`config.mk`:
```
export PLATFORM = ihp-sg13g2
export DESIGN_NAME = gpc223_4_acc
export DESIGN_NICKNAME = d
export VERILOG_FILES = /design/src/rtl/gpc223_4_acc.sv
export SDC_FILE = /design/constraint.sdc
export NUM_CORES = 1
export LEC_CHECK = 0
export BUFFER_PORTS_ARGS = -buffer_cell sg13g2_buf_2
export CAP_MARGIN = 5
export CORE_MARGIN = 30
export CORE_UTILIZATION = 45
export DETAILED_ROUTE_END_ITERATION = 10
export GPL_ROUTABILITY_DRIVEN = 0
export PLACE_DENSITY = 0.66
export SLEW_MARGIN = 0
export SYNTH_ARGS = -nofsm -noshare
export SYNTH_HDL_FRONTEND = slang
export SYNTH_SLANG_ARGS = --single-unit
```
`constraint.sdc`:
```
create_clock -name clk -period 1.3 [get_ports clk]
set_input_delay 0.065 -clock clk [delete_from_list [all_inputs] [get_ports clk]]
set_output_delay 0.065 -clock clk [all_outputs]
set_load 0.01 [all_outputs]
```
`src/rtl/gpc223_4_acc.sv`:
```
// Per-frame reduction of 4-bit gpc223_4 counts: saturating sum, beat count and overflow flag,
// presented through a single valid/ready output register with bubble-free pass-through.
module gpc223_4_acc #(
  parameter int ACC_W = 8,
  parameter int CNT_W = 8
) (
  input  logic             clk,
  input  logic             rst,
  input  logic             in_valid,
  output logic             in_ready,
  input  logic [3:0]       in_dst,
  input  logic             in_last,
  output logic             out_valid,
  input  logic             out_ready,
  output logic [ACC_W-1:0] out_sum,
  output logic [CNT_W-1:0] out_count,
  output logic             out_ovf
);

  typedef enum logic {S_EMPTY, S_FULL} state_t;

  state_t           r_state;
  logic [ACC_W-1:0] r_acc;
  logic [CNT_W-1:0] r_cnt;
  logic             r_ovf;
  logic [ACC_W-1:0] r_outSum;
  logic [CNT_W-1:0] r_outCount;
  logic             r_outOvf;

  logic             w_accFire;
  logic             w_outFire;
  logic             w_lastFire;
  logic [ACC_W:0]   w_accSum;
  logic [CNT_W:0]   w_cntSum;
  logic [ACC_W-1:0] w_accNext;
  logic [CNT_W-1:0] w_cntNext;
  logic             w_satNow;

  assign out_valid  = (r_state == S_FULL);
  assign in_ready   = !out_valid || out_ready;
  assign w_accFire  = in_valid && in_ready;
  assign w_outFire  = out_valid && out_ready;
  assign w_lastFire = w_accFire && in_last;

  // Sums are formed one bit wider; the carry bit both clamps the value and flags overflow.
  assign w_accSum  = {1'b0, r_acc} + {{(ACC_W-3){1'b0}}, in_dst};
  assign w_cntSum  = {1'b0, r_cnt} + {{CNT_W{1'b0}}, 1'b1};
  assign w_accNext = w_accSum[ACC_W] ? {ACC_W{1'b1}} : w_accSum[ACC_W-1:0];
  assign w_cntNext = w_cntSum[CNT_W] ? {CNT_W{1'b1}} : w_cntSum[CNT_W-1:0];
  assign w_satNow  = w_accSum[ACC_W] | w_cntSum[CNT_W];

  assign out_sum   = r_outSum;
  assign out_count = r_outCount;
  assign out_ovf   = r_outOvf;

  always_ff @(posedge clk or posedge rst) begin
    if (rst) begin
      r_state    <= S_EMPTY;
      r_acc      <= '0;
      r_cnt      <= '0;
      r_ovf      <= 1'b0;
      r_outSum   <= '0;
      r_outCount <= '0;
      r_outOvf   <= 1'b0;
    end else begin
      if (w_lastFire) begin
        r_outSum   <= w_accNext;
        r_outCount <= w_cntNext;
        r_outOvf   <= r_ovf | w_satNow;
        r_acc      <= '0;
        r_cnt      <= '0;
        r_ovf      <= 1'b0;
      end else if (w_accFire) begin
        r_acc <= w_accNext;
        r_cnt <= w_cntNext;
        r_ovf <= r_ovf | w_satNow;
      end

      // A last beat accepted while the old result drains reloads FULL in the same cycle.
      case (r_state)
        S_EMPTY: if (w_lastFire) r_state <= S_FULL;
        S_FULL:  if (w_outFire && !w_lastFire) r_state <= S_EMPTY;
        default: r_state <= S_EMPTY;
      endcase
    end
  end

endmodule

```
`ihp-sg13g2_excerpts/config.mk`:
```
# Some lines of ihp-sg13g2/config.mk
# A value set with ?= is a default, which the design's own settings replace.
export DONT_USE_CELLS += \
sg13g2_lgcp_1 \
sg13g2_sighold \
sg13g2_slgcp_1 \
sg13g2_dfrbp_2
export IO_PLACER_V ?= Metal2
export IO_PLACER_H ?= Metal3
export MIN_ROUTING_LAYER    ?= Metal2
export MAX_ROUTING_LAYER    ?= Metal5
```
`ihp-sg13g2_excerpts/tech.lef`:
```
# Some lines of ihp-sg13g2/lef/sg13g2_tech.lef
LAYER Metal2
  TYPE ROUTING ;
  DIRECTION VERTICAL ;
  PITCH 0.48 ;
  WIDTH 0.20 ;
END Metal2
LAYER Metal3
  TYPE ROUTING ;
  DIRECTION HORIZONTAL ;
  PITCH 0.42 ;
  WIDTH 0.20 ;
END Metal3
LAYER Metal4
  TYPE ROUTING ;
  DIRECTION VERTICAL ;
  PITCH 0.48 ;
  WIDTH 0.20 ;
END Metal4
LAYER Metal5
  TYPE ROUTING ;
  DIRECTION HORIZONTAL ;
  PITCH 0.42 ;
  WIDTH 0.20 ;
END Metal5
# Some lines of ihp-sg13g2/lef/sg13g2_stdcell.lef
SITE CoreSite
  CLASS CORE ;
  SIZE 0.48 BY 3.78 ;
END CoreSite
```
`ihp-sg13g2_excerpts/setRC.tcl`:
```
# Some lines of ihp-sg13g2/setRC.tcl
# Resistance in kohm and capacitance in pF, per um of wire. Final timing uses extracted values instead.
set_layer_rc -layer Metal2 -resistance 2.53519E-03 -capacitance 1.69121E-04
set_layer_rc -layer Metal3 -resistance 1.54329E-03 -capacitance 1.82832E-04
set_layer_rc -layer Metal4 -resistance 6.31424E-04 -capacitance 1.66454E-04
set_layer_rc -layer Metal5 -resistance 6.84051E-04 -capacitance 8.57431E-05
set_wire_rc -signal -resistance 2.07259E-03 -capacitance 1.73072E-04
set_wire_rc -clock -resistance 2.48603E-03 -capacitance 1.44812E-04
```
`ihp-sg13g2_excerpts/cells.lib`:
```
/* An excerpt, not the whole library; the values are those that the flow read. Cells: for some kinds
   of gate, the type with the most instances after synthesis of the first run. It also covers part
   of the worst setup path after layout of the first run. Some of that path's arcs have their delay
   table, with only the index points near the path's slews and loads. Of an arc's conditions, only
   those that set its delay on the path are kept. Other cells, attributes and tables are omitted. */
/* ihp-sg13g2/lib/sg13g2_stdcell_typ_1p20V_25C.lib */
library (sg13g2_stdcell_typ_1p20V_25C) {
  delay_model : table_lookup;
  capacitive_load_unit (1,pf);
  leakage_power_unit : "1pW";
  time_unit : "1ns";
  voltage_unit : "1V";
  input_threshold_pct_fall : 50;
  input_threshold_pct_rise : 50;
  nom_temperature : 25;
  nom_voltage : 1.2;
  output_threshold_pct_fall : 50;
  output_threshold_pct_rise : 50;
  slew_lower_threshold_pct_fall : 20;
  slew_lower_threshold_pct_rise : 20;
  slew_upper_threshold_pct_fall : 80;
  slew_upper_threshold_pct_rise : 80;
  operating_conditions (sg13g2_stdcell_typ_1p20V_25C) {
    process : 1;
    temperature : 25;
    voltage : 1.2;
  }
  lu_table_template (TIMING_DELAY_7x7ds1) {
    variable_1 : input_net_transition;
    variable_2 : total_output_net_capacitance;
  }
  cell (sg13g2_a21oi_1) {
    area : 9.072;
    cell_leakage_power : 114.477;
    pin (Y) {
      direction : "output";
      function : "!((A1*A2)+B1)";
      max_capacitance : 0.3;
    }
    pin (A1) {
      direction : "input";
      capacitance : 0.00301392;
      rise_capacitance : 0.00298592;
      fall_capacitance : 0.00304192;
    }
    pin (A2) {
      direction : "input";
      capacitance : 0.00304949;
      rise_capacitance : 0.00309582;
      fall_capacitance : 0.00300316;
    }
    pin (B1) {
      direction : "input";
      capacitance : 0.00287829;
      rise_capacitance : 0.0029488;
      fall_capacitance : 0.00280779;
    }
  }
  cell (sg13g2_a22oi_1) {
    area : 10.8486;
    pin (Y) {
      direction : "output";
      function : "!((A1*A2)+(B1*B2))";
      max_capacitance : 0.3;
      timing () {
        related_pin : "A2";
        timing_sense : negative_unate;
        timing_type : combinational;
        when : "(A1 * B1)";
        cell_fall (TIMING_DELAY_7x7ds1) {
          index_1 ("0.0186, 0.0966, 0.174");
          index_2 ("0.001, 0.0234, 0.039");
          values ( \
            "0.0483823, 0.143352, 0.207556", \
            "0.0785711, 0.180684, 0.24529", \
            "0.0991092, 0.213344, 0.280313" \
          );
        }
      }
    }
    pin (A1) {
      direction : "input";
      capacitance : 0.00310361;
      rise_capacitance : 0.00308057;
      fall_capacitance : 0.00312665;
    }
    pin (A2) {
      direction : "input";
      capacitance : 0.00309569;
      rise_capacitance : 0.00314706;
      fall_capacitance : 0.00304433;
    }
    pin (B1) {
      direction : "input";
      capacitance : 0.00303787;
      rise_capacitance : 0.00317505;
      fall_capacitance : 0.0029007;
    }
    pin (B2) {
      direction : "input";
      capacitance : 0.00301539;
      rise_capacitance : 0.00307879;
      fall_capacitance : 0.002952;
    }
  }
  cell (sg13g2_and2_1) {
    area : 9.072;
    pin (X) {
      direction : "output";
      function : "(A*B)";
      max_capacitance : 0.3;
      timing () {
        related_pin : "A";
        timing_sense : positive_unate;
        timing_type : combinational;
        cell_rise (TIMING_DELAY_7x7ds1) {
          index_1 ("0.0186, 0.0966, 0.174");
          index_2 ("0.001, 0.0234");
          values ( \
            "0.0662975, 0.135082", \
            "0.0984872, 0.168245", \
            "0.119611, 0.190195" \
          );
        }
      }
    }
    pin (A) {
      direction : "input";
      capacitance : 0.00254256;
      rise_capacitance : 0.00254437;
      fall_capacitance : 0.00254074;
    }
    pin (B) {
      direction : "input";
      capacitance : 0.00253612;
      rise_capacitance : 0.0025895;
      fall_capacitance : 0.00248274;
    }
  }
  cell (sg13g2_dfrbpq_1) {
    area : 48.9888;
    cell_leakage_power : 510.516;
    pin (Q) {
      direction : "output";
      function : "IQ";
      max_capacitance : 0.3;
      timing () {
        related_pin : "CLK";
        timing_sense : non_unate;
        timing_type : rising_edge;
        cell_rise (TIMING_DELAY_7x7ds1) {
          index_1 ("0.0186, 0.0966");
          index_2 ("0.001, 0.0234");
          values ( \
            "0.156312, 0.221556", \
            "0.193883, 0.259702" \
          );
        }
      }
    }
    pin (CLK) {
      direction : "input";
      capacitance : 0.00276968;
      rise_capacitance : 0.00296935;
      fall_capacitance : 0.00253673;
    }
    pin (D) {
      direction : "input";
      capacitance : 0.00141962;
      rise_capacitance : 0.00140953;
      fall_capacitance : 0.00142972;
    }
    pin (RESET_B) {
      direction : "input";
      capacitance : 0.00508666;
      rise_capacitance : 0.00509659;
      fall_capacitance : 0.00507838;
    }
    ff (IQ,IQN) {
      clear : "RESET_B'";
      clocked_on : "CLK";
      next_state : "D";
    }
  }
  cell (sg13g2_mux2_1) {
    area : 18.144;
    pin (X) {
      direction : "output";
      function : "(!S*A0)+(S*A1)";
      max_capacitance : 0.3;
      timing () {
        related_pin : "S";
        timing_sense : negative_unate;
        timing_type : combinational;
        when : "(A0 * !A1)";
        cell_fall (TIMING_DELAY_7x7ds1) {
          index_1 ("0.0186, 0.0966, 0.174");
          index_2 ("0.001, 0.0234");
          values ( \
            "0.138607, 0.204684", \
            "0.171992, 0.237997", \
            "0.193266, 0.259153" \
          );
        }
      }
    }
    pin (A0) {
      direction : "input";
      capacitance : 0.00278055;
      rise_capacitance : 0.00282301;
      fall_capacitance : 0.00273808;
    }
    pin (A1) {
      direction : "input";
      capacitance : 0.00288461;
      rise_capacitance : 0.0029269;
      fall_capacitance : 0.00284232;
    }
    pin (S) {
      direction : "input";
      capacitance : 0.00505031;
      rise_capacitance : 0.00509659;
      fall_capacitance : 0.00500403;
    }
  }
  cell (sg13g2_nand2_1) {
    area : 7.2576;
    cell_leakage_power : 81.2456;
    pin (Y) {
      direction : "output";
      function : "!(A*B)";
      max_capacitance : 0.3;
    }
    pin (A) {
      direction : "input";
      capacitance : 0.00288593;
      rise_capacitance : 0.00292764;
      fall_capacitance : 0.00284422;
    }
    pin (B) {
      direction : "input";
      capacitance : 0.00297812;
      rise_capacitance : 0.00309603;
      fall_capacitance : 0.0028602;
    }
  }
  cell (sg13g2_o21ai_1) {
    area : 9.072;
    cell_leakage_power : 126.64;
    pin (Y) {
      direction : "output";
      function : "!((A1+A2)*B1)";
      max_capacitance : 0.3;
      timing () {
        related_pin : "A1";
        timing_sense : negative_unate;
        timing_type : combinational;
        cell_rise (TIMING_DELAY_7x7ds1) {
          index_1 ("0.0966, 0.174, 0.3294");
          index_2 ("0.001, 0.0234");
          values ( \
            "0.0953483, 0.256032", \
            "0.113884, 0.283765", \
            "0.14018, 0.334521" \
          );
        }
      }
    }
    pin (A1) {
      direction : "input";
      capacitance : 0.00337155;
      rise_capacitance : 0.00346418;
      fall_capacitance : 0.00327892;
    }
    pin (A2) {
      direction : "input";
      capacitance : 0.0033406;
      rise_capacitance : 0.00352754;
      fall_capacitance : 0.00315366;
    }
    pin (B1) {
      direction : "input";
      capacitance : 0.00320963;
      rise_capacitance : 0.00329962;
      fall_capacitance : 0.00311964;
    }
  }
}
```
Yosys cells after proc, flatten, opt, wreduce, memory -nomap -nowiden
Index checks and enable logic that the tools add are counted.
{"block": "totals", "wordCells": 31, "inputBits": 9, "regBits": 35, "output_inout_bits": 19}
{"block": "classes", "muxes": 11, "addsub": 2, "n_bitwise": 3, "n_reduce_logical": 8}
{"operator": "8-bit 2-to-1 mux", "count": 6}
{"operator": "8-bit by 1-bit adder with 9-bit output, second input constant", "count": 1}
{"operator": "8-bit by 4-bit adder with 9-bit output", "count": 1}
{"operator": "1-bit logical AND", "count": 4}
{"operator": "1-bit 2-to-1 mux", "count": 4}
{"operator": "1-bit zero test", "count": 2}
{"operator": "1-bit OR", "count": 2}
{"operator": "1-bit one-hot mux with 2 select lines", "count": 1}
{"operator": "2-bit nonzero test", "count": 1}
{"operator": "1-bit logical OR", "count": 1}
{"operator": "1-bit NOT", "count": 1}

Longest topological paths before layout
Gate-level depths: netlist of the first run.
{"block": "depth", "word_depth": 8, "ltp_mapped": 8}

Least setup slack after synthesis of the first run
OpenSTA, ideal clock, no wires.
{"block": "synth_timing", "path_kind": "register to register", "from": "reg r_acc[1]", "to": "reg r_outSum[5], in the netlist out_sum[5]", "n_path_buf": 1, "slack_ps": 173, "arrival_time_ps": 1005, "setup_ps": 122, "stages_incl_launch_ff": 8, "required_ps": 1178, "path_cell_list": "dfrbpq_1 a22oi_1 o21ai_1 and2_1 buf_8 and2_2 mux2_1 mux2_1"}
{"block": "synth_via", "elab_chain_cells": 2}
{"item": "start, declared", "line": "23", "source": "logic [ACC_W-1:0] r_acc;"}
{"item": "start signal, assigned", "line": "74", "source": "r_acc <= w_accNext;"}
{"item": "8-bit by 4-bit adder with 9-bit output", "line": "46", "source": "assign w_accSum = {1'b0, r_acc} + {{(ACC_W-3){1'b0}}, in_dst};"}
{"item": "8-bit 2-to-1 mux", "line": "48", "source": "assign w_accNext = w_accSum[ACC_W] ? {ACC_W{1'b1}} : w_accSum[ACC_W-1:0];"}
{"item": "end signal, assigned", "line": "67", "source": "r_outSum <= w_accNext;"}
{"item": "end, declared", "line": "26", "source": "logic [ACC_W-1:0] r_outSum;"}
No other way between the ends.
A chain may end at the register's enable or synchronous reset.

Final worst setup path of the first run
Same ends and word-level chain as after synthesis.

Cells and area after synthesis of the first run, for the excerpt's cell types
{"lib_cell": "dfrbpq_1", "count": 35, "area_um2": 1714.6}
{"lib_cell": "o21ai_1", "count": 28, "area_um2": 254.0}
{"lib_cell": "a21oi_1", "count": 21, "area_um2": 190.5}
{"lib_cell": "nand2_1", "count": 17, "area_um2": 123.4}
{"lib_cell": "and2_1", "count": 9, "area_um2": 81.6}
{"lib_cell": "mux2_1", "count": 7, "area_um2": 127.0}
{"lib_cell": "a22oi_1", "count": 4, "area_um2": 43.4}
{"lib_cell": "types not in the excerpt (22)", "count": 84, "area_um2": 802.0}
{"lib_cell": "all cells", "count": 205, "area_um2": 3336.5}

Slew, load and delay along the final worst setup path of the first run
With extracted wires. A load is pins plus wire; the timer also models wire resistance, so a delay can differ from the table's value at that load.
{"block": "layout_path_start", "path_kind": "register to register", "launch_clk_at_ns": 0.2234}
{"lib_cell": "dfrbpq_1", "arc": "CLK -> Q", "edge_in_out": "rise -> rise", "wire_delay_in_ns": 0.0000, "in_slew_ns": 0.0399, "fanout": 5, "load_pF": 0.0210, "cell_delay_ns": 0.2248}
{"lib_cell": "a22oi_1", "arc": "A2 -> Y", "edge_in_out": "rise -> fall", "wire_delay_in_ns": 0.0002, "in_slew_ns": 0.0924, "fanout": 3, "load_pF": 0.0120, "cell_delay_ns": 0.1267}
{"lib_cell": "o21ai_1", "arc": "A1 -> Y", "edge_in_out": "fall -> rise", "wire_delay_in_ns": 0.0001, "in_slew_ns": 0.0997, "fanout": 2, "load_pF": 0.0068, "cell_delay_ns": 0.1375}
{"lib_cell": "and2_1", "arc": "A -> X", "edge_in_out": "rise -> rise", "wire_delay_in_ns": 0.0000, "in_slew_ns": 0.1041, "fanout": 6, "load_pF": 0.0228, "cell_delay_ns": 0.1682}
{"lib_cell": "and2_2", "arc": "B -> X", "edge_in_out": "rise -> rise", "wire_delay_in_ns": 0.0002, "in_slew_ns": 0.1020, "fanout": 4, "load_pF": 0.0172, "cell_delay_ns": 0.1495}
{"lib_cell": "mux2_1", "arc": "S -> X", "edge_in_out": "rise -> fall", "wire_delay_in_ns": 0.0001, "in_slew_ns": 0.0532, "fanout": 1, "load_pF": 0.0045, "cell_delay_ns": 0.1637}
{"lib_cell": "mux2_1", "arc": "A1 -> X", "edge_in_out": "fall -> fall", "wire_delay_in_ns": 0.0000, "in_slew_ns": 0.0400, "fanout": 1, "load_pF": 0.0017, "cell_delay_ns": 0.1080}
{"block": "layout_path_end", "arrival_time_ns": 1.3025, "required_ns": 1.4096, "slack_ns": 0.1072}

==> run summary, run 1 <==
Placed cells -> 246
Cells on worst reg2reg path -> 6
Routed WL per cell -> 21.9 µm
Largest net degree at the start of global routing -> 9
Fill count -> 414
CTS max path bufs -> 2
Reg-to-Reg Start -> r_acc[1]
Max FO, Critical Path -> 6
Hpwl dp -> 4390 µm
Mean post-synth cell area -> 16.3 µm²
Port buffer count -> 27
Min Clock Period, post-route -> 1.19 ns
CTS Buf Count -> 9
Metal2 Wirelength -> 3060 µm
Final #Nets -> 266
Setup TNS -> 0 ns
Distinct cells, synth -> 29
WL final -> 5700 µm
Die ar. -> 21300 µm²
Syn. warnings -> 1
Final hold vios -> 0
Metal4 WL -> 84 µm
Actual slew at the worst max-slew pin -> 0.211 ns
Post-synthesis cell count -> 205
CTS tree -> built
Crit path launch -> r_acc[1]
Crit path arrival time -> 1.30 ns
Vias in the first global route -> 1546
Status -> completed
R2r setup slk -> 0.11 ns
Worst rel slew slack -> 0.916
Core area -> 7110 µm²
DRT iter0 DRCs -> 39
CTS root buf -> buf_4
Hold-fix buffers at CTS -> 0
Reg clk slew, reported paths -> 0.04 ns
MaxCap Viol Count -> 0
Max-fanout violation count -> 0
Gr ovfl total -> 0
Critical R2R Capture -> out_sum[5]
RSZ-0062 raised after global routing -> false
Fmax -> 838 MHz
Starting Density -> 0.470
Postcts setup bufs -> 0
IO Pins -> 28
Tot GR Track Use -> 0.0383
Startpoint type of the worst setup path -> flip-flop
Hold crit path type -> in2reg
Critical path's top delay family -> simple AND/OR/NAND/NOR gates
Antenna violations before repair -> 0
CP Capture Type -> flip-flop
DR pass1 iterations -> 4
Critical path class -> reg2reg
Die Span X -> 146 µm
Die Y-Extent -> 146 µm
Stages on the worst setup path -> 6
Routed Antenna Nets -> 0
Share of post-route cells with drive strength above 1 -> 0.165
CP max stage delay -> 0.22 ns
Total Power -> 2.82 mW
Multi-input combinational cell area -> 1440 µm²
Leakage -> 221 nW
DR WL Metal3 -> 2560 µm
Peak VDD IR -> 3.47 mV
FP Rows -> 22
Tcrit/Tclk final -> 0.918
DRC -> 0
Crit-path slowest cell -> dfrbpq_1
Slew Limit Fails -> 0
Area grow syn2layout -> 14.8%
Final std cells w/o fill -> 260
Seq/Total Area, Yosys -> 0.514
Post-Syn Area -> 3340 µm²
CTS sink cnt -> 35
Vias per inst -> 5.79
Setup Viol. Count Final -> 0
Crit-path cells -> a22oi_1, o21ai_1, and2_1, and2_2, mux2_1, mux2_1
Global-route wire length before repair -> 9060 µm
Net Count, Synth -> 214
Post_cts resized -> 0
Critical Path End -> out_sum[5]
Power per cell area -> 735 nW/µm²
Crit path required time -> 1.41 ns
Tap cells -> 0
Cell mode on critical path -> mux2_1
CP bufs+invs -> 0
#FFs+latches synth -> 35
Post-Route Skew -> 0.00371 ns
Via count -> 1505
ANT cells -> 0
H-tree depth -> 3
Clk Latency, worst-skew pair -> 0.22 ns
Register area -> 1710 µm²
[area by class of cell]
class,instances,area share
flip-flops and latches,35,0.448
inverters,11,0.0156
multi-input cells,147,0.375
clock buffers,9,0.0341
repair buffers,53,0.120
clock inverters,5,0.00711
[kinds of logic (layout without fill, tap and decap cells)]
logic type	after synthesis	after routing	synth area share
and+or+nand+nor	73	73	0.188
buffers and inverters	23	78	0.0555
AOI/OAI and AO/OA	60	60	0.175
DFF	35	35	0.514
xor gates and xnor gates	7	7	0.0305
muxes	7	7	0.0381
[Yosys cell counts]
master	n	share of area
a21oi_1	21	0.057
buf_4	2	0.0087
nand2_1	17	0.037
nand4_1	2	0.0065
nand2b_1	8	0.022
and3_2	1	0.0038
nor4_1	1	0.0033
nor3_1	6	0.016
and4_1	1	0.0044
nor2b_1	1	0.0027
and2_1	9	0.024
nand2_2	1	0.0033
buf_1	5	0.011
and3_1	1	0.0038
dfrbpq_1	35	0.51
inv_1	11	0.018
xnor2_1	5	0.022
buf_2	4	0.011
nand3b_1	1	0.0038
a21o_1	4	0.015
nand3_1	6	0.016
a221oi_1	3	0.013
mux2_1	7	0.038
o21ai_1	28	0.076
a22oi_1	4	0.013
and2_2	1	0.0033
nor2_1	17	0.037
xor2_1	2	0.0087
buf_8	1	0.0071
[metrics by stage]
step	util	setup slack, ns	instance area [µm²]	hold WS (ns)
2_1_floorplan	-	0.173	3340	0.226
3_3_place_gp	0.517	0.140	3670	0.267
3_5_place_dp	0.517	0.114	3670	0.265
4_1_cts	0.539	0.105	3830	0.0219
5_1_grt	0.539	0.0350	3830	0.0223
6_report	0.539	0.107	3830	0.0277
[worst min path at each step]
stage               slack (ns)        to  cells past startpoint       from
floorplan                 0.23  in_ready                      1  out_ready
global placement          0.27  r_acc[5]                      2    in_last
detailed placement        0.27  r_acc[5]                      2    in_last
CTS                       0.02  r_acc[5]                      2    in_last
global route              0.02  r_acc[5]                      2    in_last
finish                    0.03  r_acc[5]                      2    in_last
[routing by layer]
layer   GRT usage  vias to the layer above  part of all wire
Metal4          0                        0             0.015
Metal2     0.0959                      648              0.54
Metal5          0                        -                 0
Metal3     0.0609                       14              0.45
Metal1          -                      843                 -
[layout by cell type (no fill, tap or decap), drive strengths merged, types with 5 or more instances in the layout]
cell type  Yosys  layout
o21ai         28      28
nor3           6       6
and2          10      10
mux2           7       7
dfrbpq        35      35
nand2         18      18
buf           12      62
xnor2          5       5
inv           11      16
nor2          17      17
nand2b         8       8
a21oi         21      21
nand3          6       6
[state kept, by name, summed over array words and instances (netlist names)]
register,flops
out_count,8
r_cnt,8
out_valid,1
out_sum,8
r_acc,8
out_ovf,1
r_ovf,1
[power by group]
part	internal [mW]	switching, mW
sequential	1.72	0.0921
clock	0.265	0.254
combinational	0.239	0.248
total	2.22	0.594
No activity file was read; power rests on OpenSTA's default activity.
==> run 2: changes to the inputs <==
Settings changed: CORE_ASPECT_RATIO set to 1.75.
==> run 2 against run 1 <==
Compared with the run above: setup slack got worse by 0.013 ns; combinational power rose by 1%; sequential cell count unchanged; clock skew increased by 0.0020 ns; non-clock buffer count decreased by 4; sequential power barely moved; global-route usage increased by 0.27 points; first-iteration DRC count is 85% higher; die area increased by 1.9%; final cell count fell by 1.5%; largest cell class unchanged.
==> run summary, run 2 (synthesized netlist as in run 1, its figures left out) <==
Crit-path slowest cell -> dfrbpq_1
Status -> completed
Max-fanout violation count -> 0
DR WL Metal3 -> 2320 µm
Port buffer count -> 27
Hold crit path type -> in2reg
RSZ-0062 raised after global routing -> false
Peak VDD IR -> 5.97 mV
Fmax -> 829 MHz
DRT iter0 DRCs -> 72
Post-Route Skew -> 0.00573 ns
CP max stage delay -> 0.23 ns
Share of post-route cells with drive strength above 1 -> 0.176
Clk Latency, worst-skew pair -> 0.22 ns
Die Y-Extent -> 174 µm
Slew Limit Fails -> 0
CTS Buf Count -> 9
Power per cell area -> 746 nW/µm²
Gr ovfl total -> 0
Startpoint type of the worst setup path -> flip-flop
Leakage -> 233 nW
Crit path arrival time -> 1.32 ns
CTS sink cnt -> 35
CP Capture Type -> flip-flop
Crit-path cells -> a22oi_1, o21ai_1, and2_1, and2_2, mux2_1, mux2_1
IO Pins -> 28
Tot GR Track Use -> 0.0409
Starting Density -> 0.454
Antenna violations before repair -> 0
H-tree depth -> 3
Vias per inst -> 5.98
Largest net degree at the start of global routing -> 9
Metal4 WL -> 49 µm
Tcrit/Tclk final -> 0.928
Final hold vios -> 0
ANT cells -> 0
CP bufs+invs -> 0
Actual slew at the worst max-slew pin -> 0.203 ns
Worst rel slew slack -> 0.919
Crit path required time -> 1.41 ns
Most common cell after layout, fill and taps aside -> dfrbpq_1
Critical path's top delay family -> simple AND/OR/NAND/NOR gates
Hpwl dp -> 4720 µm
Reg clk slew, reported paths -> 0.04 ns
Routed Antenna Nets -> 0
WL final -> 6140 µm
CTS tree -> built
CTS max path bufs -> 2
DR pass1 iterations -> 5
Setup Viol. Count Final -> 0
Setup TNS -> 0 ns
Util after Layout -> 0.517
Die ar. -> 21800 µm²
Most frequent cells in the layout -> dfrbpq_1, buf_2, o21ai_1, a21oi_1
Cell mode on critical path -> mux2_1
Max FO, Critical Path -> 6
DRC -> 0
Via count -> 1531
MaxCap Viol Count -> 0
Core area -> 7350 µm²
Fill count -> 451
Routed WL per cell -> 24.0 µm
Global-route wire length before repair -> 9850 µm
Area grow syn2layout -> 13.9%
Metal2 Wirelength -> 3770 µm
Die Span X -> 125 µm
FP Rows -> 30
Vias in the first global route -> 1558
Hold-fix buffers at CTS -> 0
CTS root buf -> buf_4
Tap cells -> 0
Min Clock Period, post-route -> 1.21 ns
Final #Nets -> 262
Critical path class -> reg2reg
## run 2: changes by cell type in the layout (fill, tap and decap cells not counted)
cell / change
buf_4: -1
buf_1: -6
buf_2: +3
## run 2: final timing paths
kind	from	endpoint	slack [ns]	depth (start not counted)
setup / recovery	r_acc[1]	out_sum[5]	0.09	6
hold / removal	in_last	r_acc[5]	0.04	2
setup reg to reg	r_acc[1]	out_sum[5]	0.09	6
hold reg to reg	out_count[0]	out_count[0]	0.28	2
max in group asynchronous	rst	out_sum[7]	0.70	4
min in group asynchronous	rst	r_ovf	0.21	2
## run 2: metal layers
metal   vias up  GRT usage  part of all wire
Metal1      825          -                 -
Metal2      693      0.116              0.61
Metal3       13     0.0550              0.38
Metal4        0          0            0.0080
Metal5        -          0                 0
## run 2: where the power goes
part / switching (mW) / total, mW / internal (mW)
sequential: 0.0978 / 1.82 / 1.72
combinational: 0.255 / 0.491 / 0.236
clock: 0.261 / 0.526 / 0.265
total: 0.613 / 2.83 / 2.22
## run 2: what timing repair did
item | 4_1_cts | 5_1_grt
gates resized for setup | 0 | 1
setup buffers | 0 | 0
endpoints found under the hold margin | 0 | 0
endpoints found under the setup margin | 0 | 5
## run 2: layout make-up
cell class,instances,area [µm²],share of cell area
inverters,11,59.9,0.0158
flip-flops and latches,35,1710,0.451
multi-input cells,147,1440,0.378
clock inverters,5,27.2,0.00716
clock buffers,9,131,0.0344
repair buffers,49,430,0.113
## run 2: metrics by stage
step           area, µm²  setup WS [ns]  power, mW  cells  hold WS [ns]
6_report            3800         0.0940       2.83    256        0.0367
5_1_grt             3800         0.0207       2.99    256        0.0175
4_1_cts             3800         0.0996       2.86    256        0.0307
3_5_place_dp        3640          0.111       2.34    242         0.266
3_3_place_gp        3640          0.140       2.33    242         0.271
2_1_floorplan       3340          0.173       2.15    205         0.226
==> run 3: changes to the inputs <==
Clock period 1.3 ns to 1.35 ns, I/O delays scaled along.
==> run 3 against run 2 <==
Compared with the run above: clock skew increased by 0.00067 ns; fmax decreased by 2.3%; register-to-register slack improved by 0.02 ns; routed wire length increased by 2.3%; largest power group unchanged; combinational power decreased by 4.7%; setup slack improved by 0.022 ns; critical path type unchanged; non-clock buffer count decreased by 1; global-route usage increased by 0.060 points; core utilization decreased by 0.20 points; clock power decreased by 4.2%; largest cell class unchanged.
==> run summary, run 3 (synthesized netlist as in run 1, its figures left out) <==
Most common cell after layout, fill and taps aside -> dfrbpq_1
Die Y-Extent -> 174 µm
Routed Antenna Nets -> 0
Gr ovfl total -> 0
Die ar. -> 21800 µm²
FP Rows -> 30
CP max stage delay -> 0.23 ns
Cells on worst reg2reg path -> 6
MaxCap Viol Count -> 0
Setup Viol. Count Final -> 0
H-tree depth -> 3
Tap cells -> 0
Post-Route Skew -> 0.00640 ns
CTS max path bufs -> 2
Switching power -> 0.590 mW
Most frequent cells in the layout -> dfrbpq_1, o21ai_1, buf_2, a21oi_1, buf_1
Port buffer count -> 27
Post_cts resized -> 0
IO Pins -> 28
Crit path launch -> r_acc[1]
Final std cells w/o fill -> 255
Antenna violations before repair -> 0
Metal2 Wirelength -> 3800 µm
Die Span X -> 125 µm
DRC -> 0
Crit-path cells -> a22oi_1, o21ai_1, and2_1, and2_2, mux2_1, mux2_1
Worst slack, placed -> 0.132 ns
Largest net degree at the start of global routing -> 9
DR WL Metal3 -> 2350 µm
Worst rel slew slack -> 0.906
Leakage -> 234 nW
Register area -> 1710 µm²
ANT cells -> 0
Cell Int Power -> 2.14 mW
Fill count -> 455
Sequential power share -> 0.643
Via count -> 1563
Hold-fix buffers at CTS -> 0
Tcrit/Tclk final -> 0.914
Critical path class -> reg2reg
Tot GR Track Use -> 0.0415
Postcts setup bufs -> 0
Area grow syn2layout -> 13.4%
Startpoint type of the worst setup path -> flip-flop
Final #Nets -> 261
CP Capture Type -> flip-flop
Status -> completed
CTS Buf Count -> 9
Setup WS post-layout -> 0.116 ns
Core area -> 7350 µm²
Combinational share of power -> 0.172
WL final -> 6280 µm
Crit path required time -> 1.46 ns
Clock share of power -> 0.185
Clk Latency, worst-skew pair -> 0.22 ns
Power per cell area -> 720 nW/µm²
CTS root buf -> buf_4
Util after Layout -> 0.515
Hold crit path type -> in2reg
Max-fanout violation count -> 0
Reg clk slew, reported paths -> 0.04 ns
Final hold vios -> 0
Multi-input combinational cell area -> 1440 µm²
Setup TNS -> 0 ns
RSZ-0062 raised after global routing -> false
Routed WL per cell -> 24.6 µm
Slew Limit Fails -> 0
Hpwl dp -> 4900 µm
Placed cells -> 241
Starting Density -> 0.454
Switching part of the total -> 0.217
Min Clock Period, post-route -> 1.23 ns
CTS sink cnt -> 35
DR pass1 iterations -> 4
R2r setup slk -> 0.12 ns
Critical R2R Capture -> out_sum[5]
Peak VDD IR -> 3.98 mV
Vias in the first global route -> 1500
Reg-to-Reg Start -> r_acc[1]
Crit path arrival time -> 1.34 ns
Metal4 WL -> 124 µm
Total Power -> 2.73 mW
Crit-path slowest cell -> dfrbpq_1
CTS tree -> built
Share of post-route cells with drive strength above 1 -> 0.161
Cell mode on critical path -> mux2_1
Global-route wire length before repair -> 9780 µm
Critical Path End -> out_sum[5]
DRT iter0 DRCs -> 61
Max FO, Critical Path -> 6
Vias per inst -> 6.13
Fmax -> 810 MHz
Actual slew at the worst max-slew pin -> 0.236 ns
[run 3: through the flow]
step / cell area, µm² / hold WS [ns]
after floorplan: 3340 / 0.231
after CTS: 3780 / 0.0545
final: 3780 / 0.0750
after global routing: 3780 / 0.0628
after global placement: 3630 / 0.274
after detailed placement: 3630 / 0.276
[run 3: routing by layer]
layer | GRT usage | up-vias | part of all wire
Metal5 | 0 | - | 0
Metal1 | - | 831 | -
Metal2 | 0.118 | 710 | 0.61
Metal3 | 0.0556 | 22 | 0.37
Metal4 | 0 | 0 | 0.020
[run 3: how the worst min path moves through the flow]
stage	endpoint	startpoint	depth (start not counted)
final	out_valid	out_ready	3
after global routing	out_valid	out_ready	3
after CTS	out_valid	out_ready	3
after detailed placement	out_count[0]	out_count[0]	2
after global placement	out_count[5]	out_count[5]	2
after floorplan	in_ready	out_ready	1
[run 3: final cells by class]
type	instances	area share
Clock inverter	5	0.00719
Multi-Input combinational cell	147	0.380
Sequential cell	35	0.453
Clock buffer	9	0.0345
Timing Repair Buffer	48	0.110
Inverter	11	0.0158
[run 3: critical path, delay by kind of cell (launching register included)]
family / cells / cell delay (ns)
simple gates: 2 / 0.32
flops: 1 / 0.23
compound gates: 2 / 0.29
mux: 2 / 0.27
[run 3: power by group through the flow]
stage | Sequential (mW) | Clock (mW) | Combinational (mW)
final | 1.75 | 0.504 | 0.468
after detailed placement | 1.77 | 0 | 0.479
after floorplan | 1.77 | 0 | 0.293
after CTS | 1.75 | 0.530 | 0.483
after global placement | 1.77 | 0 | 0.475
after global routing | 1.77 | 0.558 | 0.533
